This run uses the ASAP7 PDK with modified .lib files. The gates' delay, capacitance and power values were changed, so the results differ from those of the original ASAP7. The other PDK files (.lef, .gds, wire RC) are unchanged.

**src/rtl/hilo_muldiv_unit_pkg.sv**
```systemverilog
// Shared types and constants for the HI/LO multiply/divide unit.
// Holds FSM states, read-select encodings, op codes and the iteration count.
package hilo_muldiv_unit_pkg;

    typedef enum logic [1:0] {
        S_IDLE = 2'd0,
        S_RUN  = 2'd1,
        S_DONE = 2'd2
    } state_t;

    typedef enum logic {
        OP_MULTU = 1'b0,
        OP_DIVU  = 1'b1
    } op_t;

    localparam logic [1:0] LH_NONE = 2'b00;
    localparam logic [1:0] LH_LO   = 2'b01;
    localparam logic [1:0] LH_HI   = 2'b10;

    localparam int ITERS = 32;
    localparam int CNT_W = $clog2(ITERS);

endpackage

```
**src/rtl/hilo_muldiv_unit_iter_core.sv**
```systemverilog
// One-bit-per-cycle datapath: shift-add multiply and restoring divide.
// result is the value the registers take after the current step.
module muldiv_iter_core
    import hilo_muldiv_unit_pkg::*;
#(
    parameter int WIDTH = 32
) (
    input  logic               clk,
    input  logic               rst,
    input  op_t                op,
    input  logic               load,
    input  logic               step,
    input  logic [WIDTH-1:0]   a,
    input  logic [WIDTH-1:0]   b,
    output logic [2*WIDTH-1:0] result
);

    logic [2*WIDTH-1:0] acc;
    logic [WIDTH:0]     rem;
    logic [WIDTH-1:0]   m;

    logic [WIDTH:0]     mul_sum;
    logic [2*WIDTH-1:0] mul_nxt;
    logic [WIDTH:0]     div_sh;
    logic [WIDTH:0]     div_diff;
    logic               div_ok;
    logic [WIDTH:0]     div_rem_nxt;
    logic [WIDTH-1:0]   div_q_nxt;

    // Multiply: multiplier sits in acc low half and is consumed LSB first.
    // Divide: acc low half starts as the dividend and fills with quotient bits.
    always_comb begin
        mul_sum     = {1'b0, acc[2*WIDTH-1:WIDTH]} + (acc[0] ? {1'b0, m} : '0);
        mul_nxt     = {mul_sum, acc[WIDTH-1:1]};
        div_sh      = {rem[WIDTH-1:0], acc[WIDTH-1]};
        div_diff    = div_sh - {1'b0, m};
        div_ok      = ~div_diff[WIDTH];
        div_rem_nxt = div_ok ? div_diff : div_sh;
        div_q_nxt   = {acc[WIDTH-2:0], div_ok};
        result      = (op == OP_MULTU) ? mul_nxt : {div_rem_nxt[WIDTH-1:0], div_q_nxt};
    end

    always_ff @(posedge clk or posedge rst) begin
        if (rst) begin
            acc <= '0;
            rem <= '0;
            m   <= '0;
        end else if (load) begin
            rem <= '0;
            if (op == OP_MULTU) begin
                acc <= {{WIDTH{1'b0}}, b};
                m   <= a;
            end else begin
                acc <= {{WIDTH{1'b0}}, a};
                m   <= b;
            end
        end else if (step) begin
            if (op == OP_MULTU) begin
                acc <= mul_nxt;
            end else begin
                acc <= {{WIDTH{1'b0}}, div_q_nxt};
                rem <= div_rem_nxt;
            end
        end
    end

endmodule

```
**src/rtl/hilo_muldiv_unit.sv**
```systemverilog
// Iterative MULTU/DIVU unit owning the architectural HI/LO registers.
// Stalls the datapath while running; HI/LO update only when a run completes.
module hilo_muldiv_unit
    import hilo_muldiv_unit_pkg::*;
#(
    parameter int WIDTH = 32
) (
    input  logic             clk,
    input  logic             rst,
    input  logic             StartMultu,
    input  logic             StartDivu,
    input  logic [WIDTH-1:0] A,
    input  logic [WIDTH-1:0] B,
    input  logic [1:0]       LHToReg,
    output logic [WIDTH-1:0] LHData,
    output logic             Stall,
    output logic             Busy,
    output logic [WIDTH-1:0] Hi,
    output logic [WIDTH-1:0] Lo
);

    state_t             state;
    op_t                op_q;
    logic [CNT_W-1:0]   cnt;
    logic               start;
    logic               accept;
    op_t                start_op;
    op_t                core_op;
    logic [2*WIDTH-1:0] result;

    assign start    = StartMultu | StartDivu;
    assign start_op = StartMultu ? OP_MULTU : OP_DIVU;
    assign accept   = (state == S_IDLE) && start;
    // The load must see the incoming op; steps use the latched one.
    assign core_op  = accept ? start_op : op_q;

    muldiv_iter_core #(.WIDTH(WIDTH)) u_core (
        .clk    (clk),
        .rst    (rst),
        .op     (core_op),
        .load   (accept),
        .step   (state == S_RUN),
        .a      (A),
        .b      (B),
        .result (result)
    );

    always_ff @(posedge clk or posedge rst) begin
        if (rst) begin
            state <= S_IDLE;
            op_q  <= OP_MULTU;
            cnt   <= '0;
            Hi    <= '0;
            Lo    <= '0;
        end else begin
            case (state)
                S_IDLE: if (start) begin
                    op_q  <= start_op;
                    cnt   <= '0;
                    state <= S_RUN;
                end
                S_RUN: begin
                    cnt <= cnt + 1'b1;
                    if (cnt == CNT_W'(ITERS - 1)) begin
                        Hi    <= result[2*WIDTH-1:WIDTH];
                        Lo    <= result[WIDTH-1:0];
                        state <= S_DONE;
                    end
                end
                // DONE ignores starts so the held instruction can retire.
                S_DONE:  state <= S_IDLE;
                default: state <= S_IDLE;
            endcase
        end
    end

    assign Busy  = (state == S_RUN);
    assign Stall = accept | Busy;

    always_comb begin
        LHData = '0;
        case (LHToReg)
            LH_LO:   LHData = Lo;
            LH_HI:   LHData = Hi;
            default: LHData = '0;
        endcase
    end

endmodule

```
**config.mk**
```make
export PLATFORM = asap7
export DESIGN_NAME = hilo_muldiv_unit
export DESIGN_NICKNAME = d
export VERILOG_FILES = /design/src/rtl/hilo_muldiv_unit_pkg.sv /design/src/rtl/hilo_muldiv_unit_iter_core.sv /design/src/rtl/hilo_muldiv_unit.sv
export SDC_FILE = /design/constraint.sdc
export NUM_CORES = 1
export LEC_CHECK = 0
export BUFFER_PORTS_ARGS = -buffer_cell BUFx2_ASAP7_75t_R
export CAP_MARGIN = 20
export CORE_MARGIN = 3
export CORE_UTILIZATION = 45
export CORNER = TC
export CTS_CLUSTER_DIAMETER = 15
export DETAILED_ROUTE_END_ITERATION = 7
export PLACE_DENSITY_LB_ADDON = 0.3
export SLEW_MARGIN = 20
export SYNTH_ARGS = -nofsm -noshare
export SYNTH_HDL_FRONTEND = slang
export SYNTH_SLANG_ARGS = --single-unit
export TC_NLDM_LIB_FILES = /design/modified/asap7sc7p5t_AO_RVT_TT_nldm_211120.lib /design/modified/asap7sc7p5t_INVBUF_RVT_TT_nldm_220122.lib /design/modified/asap7sc7p5t_OA_RVT_TT_nldm_211120.lib /design/modified/asap7sc7p5t_SIMPLE_RVT_TT_nldm_211120.lib /design/modified/asap7sc7p5t_SEQ_RVT_TT_nldm_220123.lib
```
**constraint.sdc**
```tcl
# times in ps, capacitances in fF
create_clock -name clk -period 550 [get_ports clk]
set_input_delay 110 -clock clk [delete_from_list [all_inputs] [get_ports clk]]
set_output_delay 110 -clock clk [all_outputs]
set_load 2 [all_outputs]
```
**asap7_excerpts/config.mk**
```make
# Some lines of asap7/config.mk
# A value set with ?= is a default, which the design's own settings replace.
export DONT_USE_CELLS          = *x1p*_ASAP7* *xp*_ASAP7*
export DONT_USE_CELLS          += SDF* ICG*
export MIN_ROUTING_LAYER       ?= M2
export MIN_CLK_ROUTING_LAYER   ?= M4
export MAX_ROUTING_LAYER       ?= M7
```
**asap7_excerpts/tech.lef**
```lef
# Some lines of asap7/lef/asap7_tech_1x_201209.lef
LAYER M2
  TYPE ROUTING ;
  DIRECTION HORIZONTAL ;
  WIDTH 0.018 ;
  PITCH 0.045 0.036 ;
END M2
LAYER M3
  TYPE ROUTING ;
  DIRECTION VERTICAL ;
  PITCH 0.036 ;
  WIDTH 0.018 ;
END M3
LAYER M4
  TYPE ROUTING ;
  DIRECTION HORIZONTAL ;
  PITCH 0.048 ;
  WIDTH 0.024 ;
END M4
LAYER M5
  TYPE ROUTING ;
  DIRECTION VERTICAL ;
  PITCH 0.048 ;
  WIDTH 0.024 ;
END M5
LAYER M6
  TYPE ROUTING ;
  DIRECTION HORIZONTAL ;
  PITCH 0.064 ;
  WIDTH 0.032 ;
END M6
LAYER M7
  TYPE ROUTING ;
  DIRECTION VERTICAL ;
  PITCH 0.064 ;
  WIDTH 0.032 ;
  TYPE ROUTING ;
  DIRECTION VERTICAL ;
END M7
# Some lines of asap7/lef/asap7sc7p5t_28_R_1x_220121a.lef
SITE asap7sc7p5t
  CLASS CORE ;
  SIZE 0.054 BY 0.270 ;
END asap7sc7p5t
```
**asap7_excerpts/setRC.tcl**
```tcl
# Some lines of asap7/setRC.tcl
# Resistance in kohm and capacitance in fF, per um of wire. Final timing uses extracted values instead.
set_layer_rc -layer M2 -resistance 4.62311E-02 -capacitance 1.84542E-01
set_layer_rc -layer M3 -resistance 3.63251E-02 -capacitance 1.53955E-01
set_layer_rc -layer M4 -resistance 2.03083E-02 -capacitance 1.89434E-01
set_layer_rc -layer M5 -resistance 1.93005E-02 -capacitance 1.71593E-01
set_layer_rc -layer M6 -resistance 1.18619E-02 -capacitance 1.76146E-01
set_layer_rc -layer M7 -resistance 1.25311E-02 -capacitance 1.47030E-01
set_wire_rc -signal -resistance 3.23151E-02 -capacitance 1.73323E-01
set_wire_rc -clock -resistance 5.13971E-02 -capacitance 1.44549E-01
```
**asap7_excerpts/modified/cells.lib**
```liberty
/* modified .lib (not the original values) */
/* An excerpt, not the whole library; the values are the modified ones that the flow read. Cells:
   for some kinds of gate, the type with the most total area after synthesis (run 1). It also covers
   part of the worst setup path after synthesis (run 1). Some of that path's arcs have their delay
   table, with only the index points near the path's slews and loads. Of an arc's conditions, only
   those that set its delay on the path are kept. Further tables are examples, with their first few
   index points only. All files have the units and conditions of the first. Other cells, attributes
   and tables are omitted. */
/* /design/modified/asap7sc7p5t_AO_RVT_TT_nldm_211120.lib (modified) */
library (asap7sc7p5t_AO_RVT_TT_nldm_211120) {
  delay_model : table_lookup;
  capacitive_load_unit (1,ff);
  leakage_power_unit : "1pW";
  time_unit : "1ps";
  voltage_unit : "1V";
  nom_voltage : 0.7;
  lu_table_template (delay_template_7x7_x1) {
    variable_1 : input_net_transition;
    variable_2 : total_output_net_capacitance;
  }
  power_lut_template (power_template_7x7_x1) {
    variable_1 : input_transition_time;
    variable_2 : total_output_net_capacitance;
  }
  cell (AO211x2_ASAP7_75t_R) {
    area : 0.23328;
    pin (Y) {
      direction : output;
      function : "(A1 * A2) + (B) + (C)";
      max_capacitance : 92.16;
      timing () {
        related_pin : "A1";
        timing_sense : positive_unate;
        timing_type : combinational;
        cell_rise (delay_template_7x7_x1) {
          index_1 ("10, 20, 40");
          index_2 ("1.44, 2.88, 5.76");
          values ( \
            "19.1032, 21.7344, 26.1932", \
            "21.1468, 23.7627, 28.2034", \
            "25.4782, 28.0718, 32.5173" \
          );
        }
      }
    }
    pin (A1) {
      direction : input;
      capacitance : 0.967978;
      rise_capacitance : 0.952006;
      fall_capacitance : 0.967978;
    }
    pin (A2) {
      direction : input;
      capacitance : 0.912057;
      rise_capacitance : 0.903929;
      fall_capacitance : 0.912057;
    }
    pin (B) {
      direction : input;
      capacitance : 0.877543;
      rise_capacitance : 0.862887;
      fall_capacitance : 0.877543;
    }
    pin (C) {
      direction : input;
      capacitance : 0.92006;
      rise_capacitance : 0.92006;
      fall_capacitance : 0.918109;
    }
  }
  cell (AO21x1_ASAP7_75t_R) {
    area : 0.08748;
    leakage_power () {
      value : 86.1464;
    }
    pin (Y) {
      direction : output;
      function : "(A1 * A2) + (B)";
      max_capacitance : 46.08;
      internal_power () {
        related_pin : "B";
        when : "(!A1 * !A2)";
        rise_power (power_template_7x7_x1) {
          index_1 ("5, 10");
          index_2 ("0.72, 1.44");
          values ( \
            "0.100061, 0.104075", \
            "0.0959429, 0.0997296" \
          );
        }
      }
    }
    pin (A1) {
      direction : input;
      capacitance : 0.594947;
      rise_capacitance : 0.594947;
      fall_capacitance : 0.585803;
    }
    pin (A2) {
      direction : input;
      capacitance : 0.609921;
      rise_capacitance : 0.609921;
      fall_capacitance : 0.609483;
    }
    pin (B) {
      direction : input;
      capacitance : 0.610689;
      rise_capacitance : 0.604026;
      fall_capacitance : 0.610689;
    }
  }
}
/* /design/modified/asap7sc7p5t_INVBUF_RVT_TT_nldm_220122.lib (modified) */
library (asap7sc7p5t_INVBUF_RVT_TT_nldm_211120) {
  lu_table_template (delay_template_7x7_x1) {
    variable_1 : input_net_transition;
    variable_2 : total_output_net_capacitance;
  }
  cell (BUFx2_ASAP7_75t_R) {
    area : 0.0729;
    leakage_power () {
      value : 62.756;
    }
    pin (Y) {
      direction : output;
      function : "A";
      max_capacitance : 92.16;
    }
    pin (A) {
      direction : input;
      capacitance : 0.662506;
      rise_capacitance : 0.662506;
      fall_capacitance : 0.662445;
    }
  }
  cell (BUFx6f_ASAP7_75t_R) {
    area : 0.1458;
    pin (Y) {
      direction : output;
      function : "A";
      max_capacitance : 184.32;
      timing () {
        related_pin : "A";
        timing_sense : positive_unate;
        timing_type : combinational;
        cell_rise (delay_template_7x7_x1) {
          index_1 ("10, 20, 40, 80");
          index_2 ("5.76, 11.52, 23.04");
          values ( \
            "19.0248, 23.3259, 31.352", \
            "22.3535, 26.6368, 34.6557", \
            "27.4626, 31.793, 39.852", \
            "34.4451, 38.8509, 46.9203" \
          );
        }
      }
    }
    pin (A) {
      direction : input;
      capacitance : 1.49156;
      rise_capacitance : 1.4901;
      fall_capacitance : 1.49156;
    }
  }
  cell (INVx1_ASAP7_75t_R) {
    area : 0.04374;
    leakage_power () {
      value : 21.4867;
    }
    pin (Y) {
      direction : output;
      function : "!A";
      max_capacitance : 46.08;
      timing () {
        related_pin : "A";
        timing_sense : negative_unate;
        timing_type : combinational;
        cell_fall (delay_template_7x7_x1) {
          index_1 ("40, 80");
          index_2 ("1.44, 2.88, 5.76");
          values ( \
            "11.05, 15.2416, 21.7304", \
            "14.7051, 20.5819, 29.2283" \
          );
        }
      }
    }
    pin (A) {
      direction : input;
      capacitance : 0.849301;
      rise_capacitance : 0.849301;
      fall_capacitance : 0.848916;
    }
  }
}
/* /design/modified/asap7sc7p5t_OA_RVT_TT_nldm_211120.lib (modified) */
library (asap7sc7p5t_OA_RVT_TT_nldm_211120) {
  lu_table_template (delay_template_7x7_x1) {
    variable_1 : input_net_transition;
    variable_2 : total_output_net_capacitance;
  }
  cell (OAI21x1_ASAP7_75t_R) {
    area : 0.11664;
    pin (Y) {
      direction : output;
      function : "(!A1 * !A2) + (!B)";
      max_capacitance : 46.08;
      timing () {
        related_pin : "A1";
        timing_sense : negative_unate;
        timing_type : combinational;
        cell_rise (delay_template_7x7_x1) {
          index_1 ("20, 40, 80");
          index_2 ("2.88, 5.76, 11.52");
          values ( \
            "16.3767, 24.0613, 39.4084", \
            "20.9015, 28.7747, 43.9836", \
            "27.5692, 37.5622, 53.4301" \
          );
        }
      }
    }
    pin (A1) {
      direction : input;
      capacitance : 1.07903;
      rise_capacitance : 1.07903;
      fall_capacitance : 1.06414;
    }
    pin (A2) {
      direction : input;
      capacitance : 0.923922;
      rise_capacitance : 0.923922;
      fall_capacitance : 0.923849;
    }
    pin (B) {
      direction : input;
      capacitance : 1.21317;
      rise_capacitance : 1.21109;
      fall_capacitance : 1.21317;
    }
  }
  cell (OAI22x1_ASAP7_75t_R) {
    area : 0.1458;
    leakage_power () {
      value : 144.274;
    }
    pin (Y) {
      direction : output;
      function : "(!A1 * !A2) + (!B1 * !B2)";
      max_capacitance : 46.08;
    }
    pin (A1) {
      direction : input;
      capacitance : 1.03816;
      rise_capacitance : 1.02259;
      fall_capacitance : 1.03816;
    }
    pin (A2) {
      direction : input;
      capacitance : 1.17195;
      rise_capacitance : 1.17195;
      fall_capacitance : 1.1701;
    }
    pin (B1) {
      direction : input;
      capacitance : 0.949386;
      rise_capacitance : 0.947757;
      fall_capacitance : 0.949386;
    }
    pin (B2) {
      direction : input;
      capacitance : 1.08814;
      rise_capacitance : 1.08814;
      fall_capacitance : 1.07311;
    }
  }
}
/* /design/modified/asap7sc7p5t_SIMPLE_RVT_TT_nldm_211120.lib (modified) */
library (asap7sc7p5t_SIMPLE_RVT_TT_nldm_211120) {
  lu_table_template (delay_template_7x7_x1) {
    variable_1 : input_net_transition;
    variable_2 : total_output_net_capacitance;
  }
  power_lut_template (power_template_7x7_x1) {
    variable_1 : input_transition_time;
    variable_2 : total_output_net_capacitance;
  }
  cell (AND2x2_ASAP7_75t_R) {
    area : 0.08748;
    leakage_power () {
      value : 113.837;
    }
    pin (Y) {
      direction : output;
      function : "(A * B)";
      max_capacitance : 92.16;
      timing () {
        related_pin : "A";
        timing_sense : positive_unate;
        timing_type : combinational;
        cell_fall (delay_template_7x7_x1) {
          index_1 ("5, 10, 20");
          index_2 ("1.44, 2.88");
          values ( \
            "10.9955, 12.7181", \
            "11.9488, 13.7245", \
            "13.9808, 15.6923" \
          );
        }
      }
    }
    pin (A) {
      direction : input;
      capacitance : 0.618657;
      rise_capacitance : 0.618657;
      fall_capacitance : 0.601732;
    }
    pin (B) {
      direction : input;
      capacitance : 0.673692;
      rise_capacitance : 0.673312;
      fall_capacitance : 0.673692;
    }
  }
  cell (FAx1_ASAP7_75t_R) {
    area : 0.20412;
    pin (CON) {
      direction : output;
      function : "(!A * !B) + (!A * !CI) + (!B * !CI)";
      max_capacitance : 46.08;
      timing () {
        related_pin : "CI";
        timing_sense : negative_unate;
        timing_type : combinational;
        when : "(!A * B)";
        cell_rise (delay_template_7x7_x1) {
          index_1 ("5, 10");
          index_2 ("0.72, 1.44, 2.88");
          values ( \
            "17.9733, 23.628, 34.7065", \
            "19.4701, 25.1013, 36.1889" \
          );
        }
      }
    }
    pin (SN) {
      direction : output;
      function : "(A * B * !CI) + (A * !B * CI) + (!A * B * CI) + (!A * !B * !CI)";
      max_capacitance : 46.08;
    }
    pin (A) {
      direction : input;
      capacitance : 1.77215;
      rise_capacitance : 1.76859;
      fall_capacitance : 1.77215;
    }
    pin (B) {
      direction : input;
      capacitance : 1.93681;
      rise_capacitance : 1.93598;
      fall_capacitance : 1.93681;
    }
    pin (CI) {
      direction : input;
      capacitance : 1.44963;
      rise_capacitance : 1.44753;
      fall_capacitance : 1.44963;
    }
  }
  cell (MAJx2_ASAP7_75t_R) {
    area : 0.13122;
    leakage_power () {
      value : 88.4885;
    }
    pin (Y) {
      direction : output;
      function : "(A * B) + (A * C) + (B * C)";
      max_capacitance : 92.16;
    }
    pin (A) {
      direction : input;
      capacitance : 0.579689;
      rise_capacitance : 0.579336;
      fall_capacitance : 0.579689;
    }
    pin (B) {
      direction : input;
      capacitance : 1.09388;
      rise_capacitance : 1.08521;
      fall_capacitance : 1.09388;
    }
    pin (C) {
      direction : input;
      capacitance : 0.93024;
      rise_capacitance : 0.93024;
      fall_capacitance : 0.929433;
    }
  }
  cell (NAND2x1_ASAP7_75t_R) {
    area : 0.08748;
    leakage_power () {
      value : 54.7413;
    }
    pin (Y) {
      direction : output;
      function : "(!A) + (!B)";
      max_capacitance : 46.08;
      timing () {
        related_pin : "A";
        timing_sense : negative_unate;
        timing_type : combinational;
        cell_rise (delay_template_7x7_x1) {
          index_1 ("5, 10");
          index_2 ("0.72, 1.44, 2.88");
          values ( \
            "9.85825, 12.6742, 18.1667", \
            "11.4879, 14.3963, 19.8704" \
          );
        }
      }
    }
    pin (A) {
      direction : input;
      capacitance : 1.18822;
      rise_capacitance : 1.18822;
      fall_capacitance : 1.14477;
    }
    pin (B) {
      direction : input;
      capacitance : 1.1884;
      rise_capacitance : 1.18661;
      fall_capacitance : 1.1884;
    }
  }
  cell (NOR2x1_ASAP7_75t_R) {
    area : 0.08748;
    leakage_power () {
      value : 41.0314;
    }
    pin (Y) {
      direction : output;
      function : "(!A * !B)";
      max_capacitance : 46.08;
      timing () {
        related_pin : "A";
        timing_sense : negative_unate;
        timing_type : combinational;
        cell_rise (delay_template_7x7_x1) {
          index_1 ("5, 10");
          index_2 ("0.72, 1.44");
          values ( \
            "7.59685, 9.89336", \
            "8.8276, 11.1422" \
          );
        }
      }
    }
    pin (A) {
      direction : input;
      capacitance : 0.911238;
      rise_capacitance : 0.877006;
      fall_capacitance : 0.911238;
    }
    pin (B) {
      direction : input;
      capacitance : 0.925634;
      rise_capacitance : 0.925634;
      fall_capacitance : 0.923386;
    }
  }
  cell (OR3x1_ASAP7_75t_R) {
    area : 0.08748;
    leakage_power () {
      value : 64.2112;
    }
    pin (Y) {
      direction : output;
      function : "(A) + (B) + (C)";
      max_capacitance : 46.08;
      timing () {
        related_pin : "A";
        timing_sense : positive_unate;
        timing_type : combinational;
        cell_rise (delay_template_7x7_x1) {
          index_1 ("5, 10");
          index_2 ("0.72, 1.44");
          values ( \
            "8.7811, 10.8009", \
            "9.88706, 11.903" \
          );
        }
      }
    }
    pin (A) {
      direction : input;
      capacitance : 0.66249;
      rise_capacitance : 0.66249;
      fall_capacitance : 0.660141;
    }
    pin (B) {
      direction : input;
      capacitance : 0.619429;
      rise_capacitance : 0.606752;
      fall_capacitance : 0.619429;
    }
    pin (C) {
      direction : input;
      capacitance : 0.61975;
      rise_capacitance : 0.60589;
      fall_capacitance : 0.61975;
    }
  }
  cell (TIEHIx1_ASAP7_75t_R) {
    area : 0.04374;
    leakage_power () {
      value : 0.63132;
    }
    pin (H) {
      direction : output;
      function : "1";
    }
  }
  cell (XNOR2x2_ASAP7_75t_R) {
    area : 0.16038;
    leakage_power () {
      value : 203.422;
    }
    pin (Y) {
      direction : output;
      function : "(A * B) + (!A * !B)";
      max_capacitance : 92.16;
      timing () {
        related_pin : "B";
        timing_sense : negative_unate;
        timing_type : combinational;
        when : "!A";
        cell_fall (delay_template_7x7_x1) {
          index_1 ("5, 10");
          index_2 ("1.44, 2.88");
          values ( \
            "20.1364, 22.2924", \
            "21.0117, 23.1478" \
          );
        }
      }
      internal_power () {
        related_pin : "B";
        when : "!A";
        rise_power (power_template_7x7_x1) {
          index_1 ("5, 10");
          index_2 ("1.44, 2.88, 5.76");
          values ( \
            "0.641495, 0.651763, 0.661853", \
            "0.636309, 0.646151, 0.655871" \
          );
        }
      }
    }
    pin (A) {
      direction : input;
      capacitance : 1.02129;
      rise_capacitance : 1.01681;
      fall_capacitance : 1.02129;
    }
    pin (B) {
      direction : input;
      capacitance : 0.987365;
      rise_capacitance : 0.987365;
      fall_capacitance : 0.877559;
    }
  }
}
/* /design/modified/asap7sc7p5t_SEQ_RVT_TT_nldm_220123.lib (modified) */
library (asap7sc7p5t_SEQ_RVT_TT_nldm_220123) {
  lu_table_template (delay_template_7x7) {
    variable_1 : input_net_transition;
    variable_2 : total_output_net_capacitance;
  }
  power_lut_template (passive_power_template_7x1) {
    variable_1 : input_transition_time;
  }
  cell (DFFASRHQNx1_ASAP7_75t_R) {
    area : 0.37908;
    leakage_power () {
      value : 161.591;
    }
    pin (QN) {
      direction : output;
      function : "IQN";
      max_capacitance : 46.08;
      timing () {
        related_pin : "CLK";
        timing_sense : non_unate;
        timing_type : rising_edge;
        cell_rise (delay_template_7x7) {
          index_1 ("5, 10");
          index_2 ("1.44, 2.88, 5.76, 11.52");
          values ( \
            "56.4726, 65.0016, 79.1087, 103.387", \
            "58.1956, 66.7304, 80.8384, 105.117" \
          );
        }
      }
    }
    pin (CLK) {
      direction : input;
      capacitance : 0.555479;
      rise_capacitance : 0.555479;
      fall_capacitance : 0.553315;
      internal_power () {
        when : "(!D * !RESETN * !SETN * !QN)";
        rise_power (passive_power_template_7x1) {
          index_1 ("5, 10");
          values ( \
            "0.250993, 0.248262" \
          );
        }
      }
    }
    pin (D) {
      direction : input;
      capacitance : 0.674015;
      rise_capacitance : 0.674015;
      fall_capacitance : 0.670506;
    }
    pin (RESETN) {
      direction : input;
      capacitance : 0.887748;
      rise_capacitance : 0.887748;
      fall_capacitance : 0.884789;
    }
    pin (SETN) {
      direction : input;
      capacitance : 1.29534;
      rise_capacitance : 1.29269;
      fall_capacitance : 1.29534;
    }
    ff (IQN,IQNN) {
      clear : "!SETN";
      clocked_on : "CLK";
      next_state : "!D";
      preset : "!RESETN";
    }
  }
}
```
The following results are with the modified .lib, not the original.
# Use of the excerpt's cells after synthesis (run 1)
[synth_cells_by_type]
columns = ["cell_type", "n", "area_um2"]
rows = [
  ["DFFASRHQNx1", 200, 75.816],
  ["AO21x1", 195, 17.059],
  ["XNOR2x2", 104, 16.680],
  ["OAI22x1", 78, 11.372],
  ["AND2x2", 125, 10.935],
  ["NOR2x1", 89, 7.786],
  ["INVx1", 170, 7.436],
  ["BUFx2", 98, 7.144],
  ["OR3x1", 68, 5.949],
  ["NAND2x1", 56, 4.899],
  ["MAJx2", 35, 4.593],
  ["OAI21x1", 29, 3.383],
  ["AO211x2", 6, 1.400],
  ["BUFx6f", 6, 0.875],
  ["FAx1", 1, 0.204],
  ["TIEHIx1", 1, 0.044],
  ["types not in the excerpt (28)", 494, 59.851],
  ["all cells", 1755, 235.423],
]

# Slew, load and delay along the worst setup path after synthesis (run 1)
# OpenSTA, ideal clock, no wires.
[synth_launch]
kind = "register to register"
launch_clk_at_ps = 0.0
[synth_path_arcs]
columns = ["cell_type", "arc", "edge_in_out", "in_slew_ps", "fanout", "load_fF", "arc_delay_ps"]
rows = [
  ["DFFASRHQNx1", "CLK to QN", "rise to rise", 0.0, 6, 3.61, 66.9],
  ["INVx1", "A to Y", "rise to fall", 45.4, 4, 2.65, 15.3],
  ["AND2x2", "A to Y", "fall to fall", 17.2, 1, 1.45, 13.4],
  ["FAx1", "CI to CON", "fall to rise", 5.8, 2, 1.59, 25.0],
  ["AO21x1", "B to Y", "rise to rise", 49.1, 2, 1.38, 18.0],
  ["AO211x2", "A1 to Y", "rise to rise", 11.2, 2, 1.63, 19.7],
  ["AO32x1", "A2 to Y", "rise to rise", 9.5, 4, 3.35, 24.0],
  ["AOI21x1", "A1 to Y", "rise to fall", 23.8, 6, 3.94, 15.7],
  ["OAI21x1", "A1 to Y", "fall to rise", 21.2, 5, 4.24, 20.3],
  ["AO211x2", "A1 to Y", "rise to rise", 30.8, 5, 5.39, 30.0],
  ["BUFx6f", "A to Y", "rise to rise", 20.0, 10, 7.56, 23.7],
  ["AO211x2", "A2 to Y", "rise to rise", 15.7, 1, 0.99, 18.7],
  ["XNOR2x2", "B to Y", "rise to fall", 7.6, 2, 2.14, 21.6],
  ["OAI22x1", "B1 to Y", "fall to rise", 8.6, 1, 0.67, 8.9],
]
[synth_capture]
arrival_ps = 321.1
t_required_ps = 524.4
path_slack_ps = 203.3

The following results are with the modified .lib, not the original.
==> results of run 1 <==
state kept, by name, indices dropped and copies added (netlist names):
| signal | flops |
|---|---|
| u_core.rem | 32 |
| op_q | 1 |
| Hi | 32 |
| u_core.m | 32 |
| cnt | 5 |
| u_core.acc | 64 |
| Lo | 32 |
| state | 2 |
metrics by stage:
stage,utilization,instance area [um2]
6_report,0.5113,261.7
5_1_grt,0.5113,261.7
4_1_cts,0.5098,261.0
3_5_place_dp,0.4968,254.3
3_3_place_gp,0.4968,254.3
2_1_floorplan,-,244.1
routing by layer:
layer  vias to the layer above  routed length, um  GRT usage
M7                           -                  0          0
M6                           0                  0          0
M5                           4                214    0.01905
M4                         165               1027    0.04545
M3                        1537               3376     0.1952
M2                       10653               2338     0.2135
M1                        6557                  -          -
synthesized netlist by cell type, types with 3 or more instances:
cell,instances
OA21x2,96
BUFx3,11
AOI22x1,8
OA31x2,6
AO32x1,70
AND2x2,125
OAI22x1,78
AOI211x1,4
OR4x1,3
NOR2x1,89
OR3x1,68
AND4x1,10
AOI221x1,3
XNOR2x1,22
DFFASRHQNx1,200
NOR3x1,7
OA211x2,32
OAI21x1,29
INVx1,170
BUFx2,98
AOI21x1,14
AO211x2,6
NAND2x1,56
AO21x1,195
AO221x1,25
XNOR2x2,104
MAJx2,35
AND3x1,54
OR2x2,35
AO22x1,15
BUFx4f,3
OA22x2,41
BUFx6f,6
AO31x2,4
XOR2x2,24
kinds of logic (layout without fill, tap and decap cells):
| kind of cell | after synthesis | after routing |
|---|---|---|
| AOI/OAI and AO/OA | 629 | 629 |
| and+or+nand+nor | 450 | 450 |
| buffers and inverters | 289 | 395 |
| DFF | 200 | 200 |
| xor gates and xnor gates | 150 | 150 |
| adders and majority gates | 36 | 36 |
| other | 1 | 200 |
path summary, 6_finish.rpt:
| check | from | to | slack (ps) | depth (start not counted) |
|---|---|---|---|---|
| min reg2reg | Hi[26]$_DFFE_PP0P_ | Hi[26]$_DFFE_PP0P_ | 65 | 1 |
| max | state[1]$_DFFE_PP0P_ | Stall | 87 | 4 |
| max reg2reg | state[1]$_DFFE_PP0P_ | Hi[23]$_DFFE_PP0P_ | 128 | 9 |
| min | rst | u_core.acc[7]$_DFFE_PP0P_ | 26 | 2 |
| min in group clk | A[5] | u_core.m[5]$_DFFE_PP0P_ | 34 | 2 |
| max in group asynchronous | rst | u_core.acc[54]$_DFFE_PP0P_ | 324 | 4 |
area by class of cell:
| class | count | area, um2 |
|---|---|---|
| tie | 200 | 8.748 |
| inverter | 171 | 7.552 |
| timing repair buffer | 192 | 15.35 |
| multi-input combinational | 1265 | 142.8 |
| sequential | 200 | 75.82 |
| fill | 2638 | 250.1 |
| clock inverter | 15 | 1.371 |
| tap | 166 | 4.841 |
| clock buffer | 17 | 5.307 |
power groups by stage:
stage	Combinational (mW)	Clock (mW)	Sequential (mW)
5_1_grt	3.08	0.442	1.01
4_1_cts	2.95	0.430	0.991
3_3_place_gp	2.93	0	0.996
3_5_place_dp	2.95	0	0.999
6_report	2.98	0.428	0.994
2_1_floorplan	2.70	0	0.866
==> impl_metrics.yaml, run 1 <==
run_status:
  status: "finished, final reports clean"
cells_and_area:
  syn_to_final_growth_pct: 11.18
  layout_common_cells: "DFFASRHQNx1 (200), TIEHIx1 (200), AO21x1 (195)"
  nets: 2118
  fin_cells: 2226
  layout-drive-gt1-share: 0.3592
  antenna_cells: 0
synthesis:
  synth.avg_cell_area_um2: 0.1341
  seq_area_frac_synth: 0.3220
  syn_area_um2: 235.4
  ys_warn_count: 1
  yosys_register_bits: 200
  synth_fa_ha_area_frac: 0.02038
  yosysTopAreaCellShare: 0.3220
  postSynth.asyncResetShare: 1.000
  yosysTopAreaCell: "DFFASRHQNx1"
  synth_comb_area_leader: "compound AO/OA/AOI/OAI gates"
  synth_area_leaders: "DFFASRHQNx1 (32%), AO21x1 (7.2%), XNOR2x2 (7.1%)"
  synthCells: 1755
  ys.flop_type: "DFFASRHQNx1"
  synth-simple-area-share: 0.1709
  synth_compound_area_frac: 0.3115
  synth-xor-area-share: 0.1035
  synth_cell_types: 44
grt:
  first_global_vias: 16300
  grt_first_pass_wirelength_mm: 10.11
  grt_max_degree: 100
  grtUsageTotal: 0.09717
  grt-ovfl-total: 0
placed_design:
  place.gp.congestion: 0.6258
  preCtsSetupSlack_ps: 132.8
  numPortBuffers: 167
  hpwl_mm: 5.371
  dp_cells: 2192
detailed_routing:
  drt-initial-drc-count: 564
  viasPerCell: 8.498
  vias: 18916
  firstDrtPassIters: 4
  ant_nets: 0
  wirelength_mm: 6.957
  avgRoutedWirePerCell_um: 3.125
  drc: 0
setup_path:
  worstPathCellList: "NAND2x1 -> AND2x2 -> INVx2 -> BUFx2"
  cp_num_buf_inv: 2
  cp.arrival_ps: 353
  slowest_stage: "DFFASRHQNx1"
  path_max_fanout: 21
  crit_required_ps: 440
  critPathLaunchType: "flop"
  path_class: "flop to primary output"
  critPathTopFamily: "simple AND/OR/NAND/NOR gates"
  end_kind: "primary output"
  slowest_delay_ps: 82
timing:
  period_share: 0.8418
  relSlewSlack: 0.3306
  fin_ws_ps: 87.01
  setup_violations: 0
  fin_crit_ps: 463.0
  worst_hold_slack_ps: 26.41
  timing.fmax_mhz: 2160
  rsz0062_at_grt: "false"
  hold_viol: 0
  finClkSkew_ps: 10.00
  fin_tns_setup_ps: 0
  tightest_slew_ps: 214.2
  drv_slew: 0
clock_network:
  cts_tree: "done"
  htreeDepth: 4
  path_clk_slew_ps: 20
  cts_setup_buffers: 0
  cts_resized: 0
  worstSkewPairLatency_ps: 94
  clockBufferDepth: 2
  clock_sinks: 200
  root_buffer: "BUFx8"
  hold_buffers: 0
  cts_buffers: 17
die:
  ioPinCount: 168
  die_h_um: 28.87
  coreArea_um2: 511.9
  design.die.area_um2: 833.6
  start_util: 0.4599
  die_w_um: 28.87
  placement_rows: 83
pwr:
  switching_power_mw: 1.966
  power_frac_comb: 0.677
  pwr-share-clk: 0.097
  internal_power_mw: 2.440
  seqPwrFrac: 0.226
  powerDensity_nw_per_um2: 16830
  vdd_drop_max_v: 0.005482
  cellLeakagePower_nw: 126.3
  sw_frac_of_total: 0.4461
  totalPowerFinal_mw: 4.406
worst_hold_path:
  hold_class: "primary input to async pin"
flow_run:
  maxCapViolCount: 0
No activity file was read; power rests on OpenSTA's default activity.
==> run 2: changes to the inputs <==
ABC_AREA = 1   (was unset)
clock period = 460 ps   (was 550 ps; I/O delays follow)
The following results are with the modified .lib, not the original.
==> run 2 against run 1 <==
Effect of this change: sequential power fell by 2.6%; combinational power rose by 44%; global-route usage fell by 0.17 points; die area rose by 3.5%; critical path depth rose by 2; first-iteration DRC count fell by 33%; wire length rose by 0.22%; cell area rose by 4.7%; critical endpoint unchanged.
==> impl_metrics.yaml, run 2 <==
timing:
  worst_hold_slack_ps: 2.255
  fin_crit_ps: 409.7
  relSlewSlack: 0.3955
  drv_slew: 0
  timing.fmax_mhz: 2441
  rsz0062_at_grt: "false"
  period_share: 0.8907
  hold_viol: 0
  tightest_slew_ps: 193.4
  setup_violations: 0
  fin_tns_setup_ps: 0
  finClkSkew_ps: 11.42
setup_path:
  cp_num_buf_inv: 3
  slowest_stage: "DFFASRHQNx1"
  cp_common_cell: "AND2x2"
  worstPathCellList: "BUFx3 -> AND2x2 -> OAI21x1 -> AND2x2 -> INVx1 -> BUFx2"
  path_depth: 6
  end_kind: "primary output"
  path_class: "flop to primary output"
  crit_required_ps: 368
  cp.arrival_ps: 318
  path_max_fanout: 14
  critPathTopFamily: "buffers and inverters"
  slowest_delay_ps: 66
  ff2ff_path_depth: 9
  critPathLaunchType: "flop"
die:
  coreArea_um2: 535.4
  start_util: 0.4593
  placement_rows: 85
  die_w_um: 29.38
  ioPinCount: 168
  design.die.area_um2: 863.0
  die_h_um: 29.38
placed_design:
  place.gp.congestion: 0.6192
  hpwl_mm: 5.529
  dp_cells: 2529
  numPortBuffers: 167
synthesis:
  synth.avg_cell_area_um2: 0.1189
  ys_warn_count: 1
  synthTopCellsByCount: "INVx1 (342), AND2x2 (338), AO21x1 (208)"
  synth_most_common_cell: "INVx1"
  synthCells: 2068
  postSynth.asyncResetShare: 1.000
  seq_area_frac_synth: 0.3083
  yosysTopAreaCell: "DFFASRHQNx1"
  syn_area_um2: 245.9
  synth_cell_types: 39
  ys.flop_type: "DFFASRHQNx1"
  yosysTopAreaCellShare: 0.3083
  yosys_register_bits: 200
  synth_area_leaders: "DFFASRHQNx1 (31%), AND2x2 (12%), AOI21x1 (8.3%)"
cells_and_area:
  antenna_cells: 0
  mostFrequentLayoutCell: "INVx1"
  fin_cells: 2561
  top_register: "u_core.acc"
  layout-drive-gt1-share: 0.3233
  syn_to_final_growth_pct: 11.42
  largest_reg_flops: 64
  layout_common_cells: "INVx1 (340), AND2x2 (338), AO21x1 (207)"
  nets: 2449
pwr:
  sw_frac_of_total: 0.4757
  cellLeakagePower_nw: 139.5
  internal_power_mw: 3.044
  powerDensity_nw_per_um2: 21190
  pwr-share-clk: 0.092
  switching_power_mw: 2.762
  vdd_drop_max_v: 0.009193
  power_frac_comb: 0.741
  seqPwrFrac: 0.167
clock_network:
  htreeDepth: 4
  worstSkewPairLatency_ps: 95
  clock_sinks: 200
  clockBufferDepth: 2
  cts_tree: "done"
  cts_setup_buffers: 0
  cts_buffers: 17
  hold_buffers: 0
  path_clk_slew_ps: 17
  root_buffer: "BUFx8"
  cts_resized: 0
grt:
  grt_max_degree: 125
  grt_first_pass_wirelength_mm: 10.28
  grtUsageTotal: 0.09546
  first_global_vias: 17339
  grt-ovfl-total: 0
flow_run:
  maxCapViolCount: 0
detailed_routing:
  route.m4.wl_um: 968
  drt-initial-drc-count: 378
  viasPerCell: 7.652
  drt-m2-wl_mm: 2.385
  avgRoutedWirePerCell_um: 2.722
  vias: 19598
  wirelength_mm: 6.972
  m3_wirelength_mm: 3.327
  drc: 0
  ant_nets: 0
  firstDrtPassIters: 4
run_status:
  status: "finished, final reports clean"
worst_hold_path:
  hold_class: "primary input to async pin"
[run 2: layout make-up]
type	count	area [um2]
fill	2832	261.4
multi-input combinational	1423	146.2
clock buffer	19	5.949
timing repair buffer	192	15.18
clock inverter	13	1.968
tie	200	8.748
tap	170	4.957
inverter	344	15.19
sequential	200	75.82
[run 2: logic make-up after synthesis]
family | after synthesis | synth area share
other | 1 | 0.0001779
AND/OR/NAND/NOR | 607 | 0.2179
AO/OA/AOI/OAI | 726 | 0.3174
flip-flops | 200 | 0.3083
XOR/XNOR | 89 | 0.05828
adder cells (fa/ha/maj) | 1 | 0.0008300
buffers and inverters | 444 | 0.09711
[run 2: power by group through the flow]
stage	registers, mW	logic [mW]	clock network, mW
5_1_grt	0.980	4.48	0.550
3_3_place_gp	0.977	4.26	0
4_1_cts	0.970	4.30	0.534
6_report	0.968	4.30	0.533
3_5_place_dp	0.979	4.29	0
2_1_floorplan	0.935	3.85	0
[run 2: final timing paths]
check                                           startpoint                          to  slack, ps
worst max-delay path                  state[1]$_DFFE_PP0P_                       Stall         50
worst min-delay path                                   rst          Lo[24]$_DFFE_PP0P_          2
worst max register to register        state[1]$_DFFE_PP0P_  u_core.acc[19]$_DFFE_PP0P_         96
worst min register to register  u_core.acc[46]$_DFFE_PP0P_  u_core.acc[46]$_DFFE_PP0P_         56
max in group asynchronous                              rst          cnt[4]$_DFFE_PP0P_        283
min in group clk                                      A[0]     u_core.m[0]$_DFFE_PP0P_         15
[run 2: routing by layer]
| metal | share of wire | GRT usage | vias up |
|---|---|---|---|
| M4 | 0.14 | 0.04003 | 179 |
| M5 | 0.042 | 0.02528 | 4 |
| M1 | - | - | 7154 |
| M7 | 0 | 0 | - |
| M2 | 0.34 | 0.2075 | 10843 |
| M3 | 0.48 | 0.1913 | 1418 |
| M6 | 0 | 0 | 0 |
[run 2: per-stage QoR]
stage          total power [mW]  instance area, um2  utilization  setup slack, ps
2_1_floorplan             4.789               254.6            -            154.8
3_3_place_gp              5.236               266.1       0.4970            118.6
3_5_place_dp              5.269               266.1       0.4970            116.3
4_1_cts                   5.803               274.0       0.5118            38.11
5_1_grt                   6.011               274.0       0.5118            38.05
6_report                  5.806               274.0       0.5118            50.26
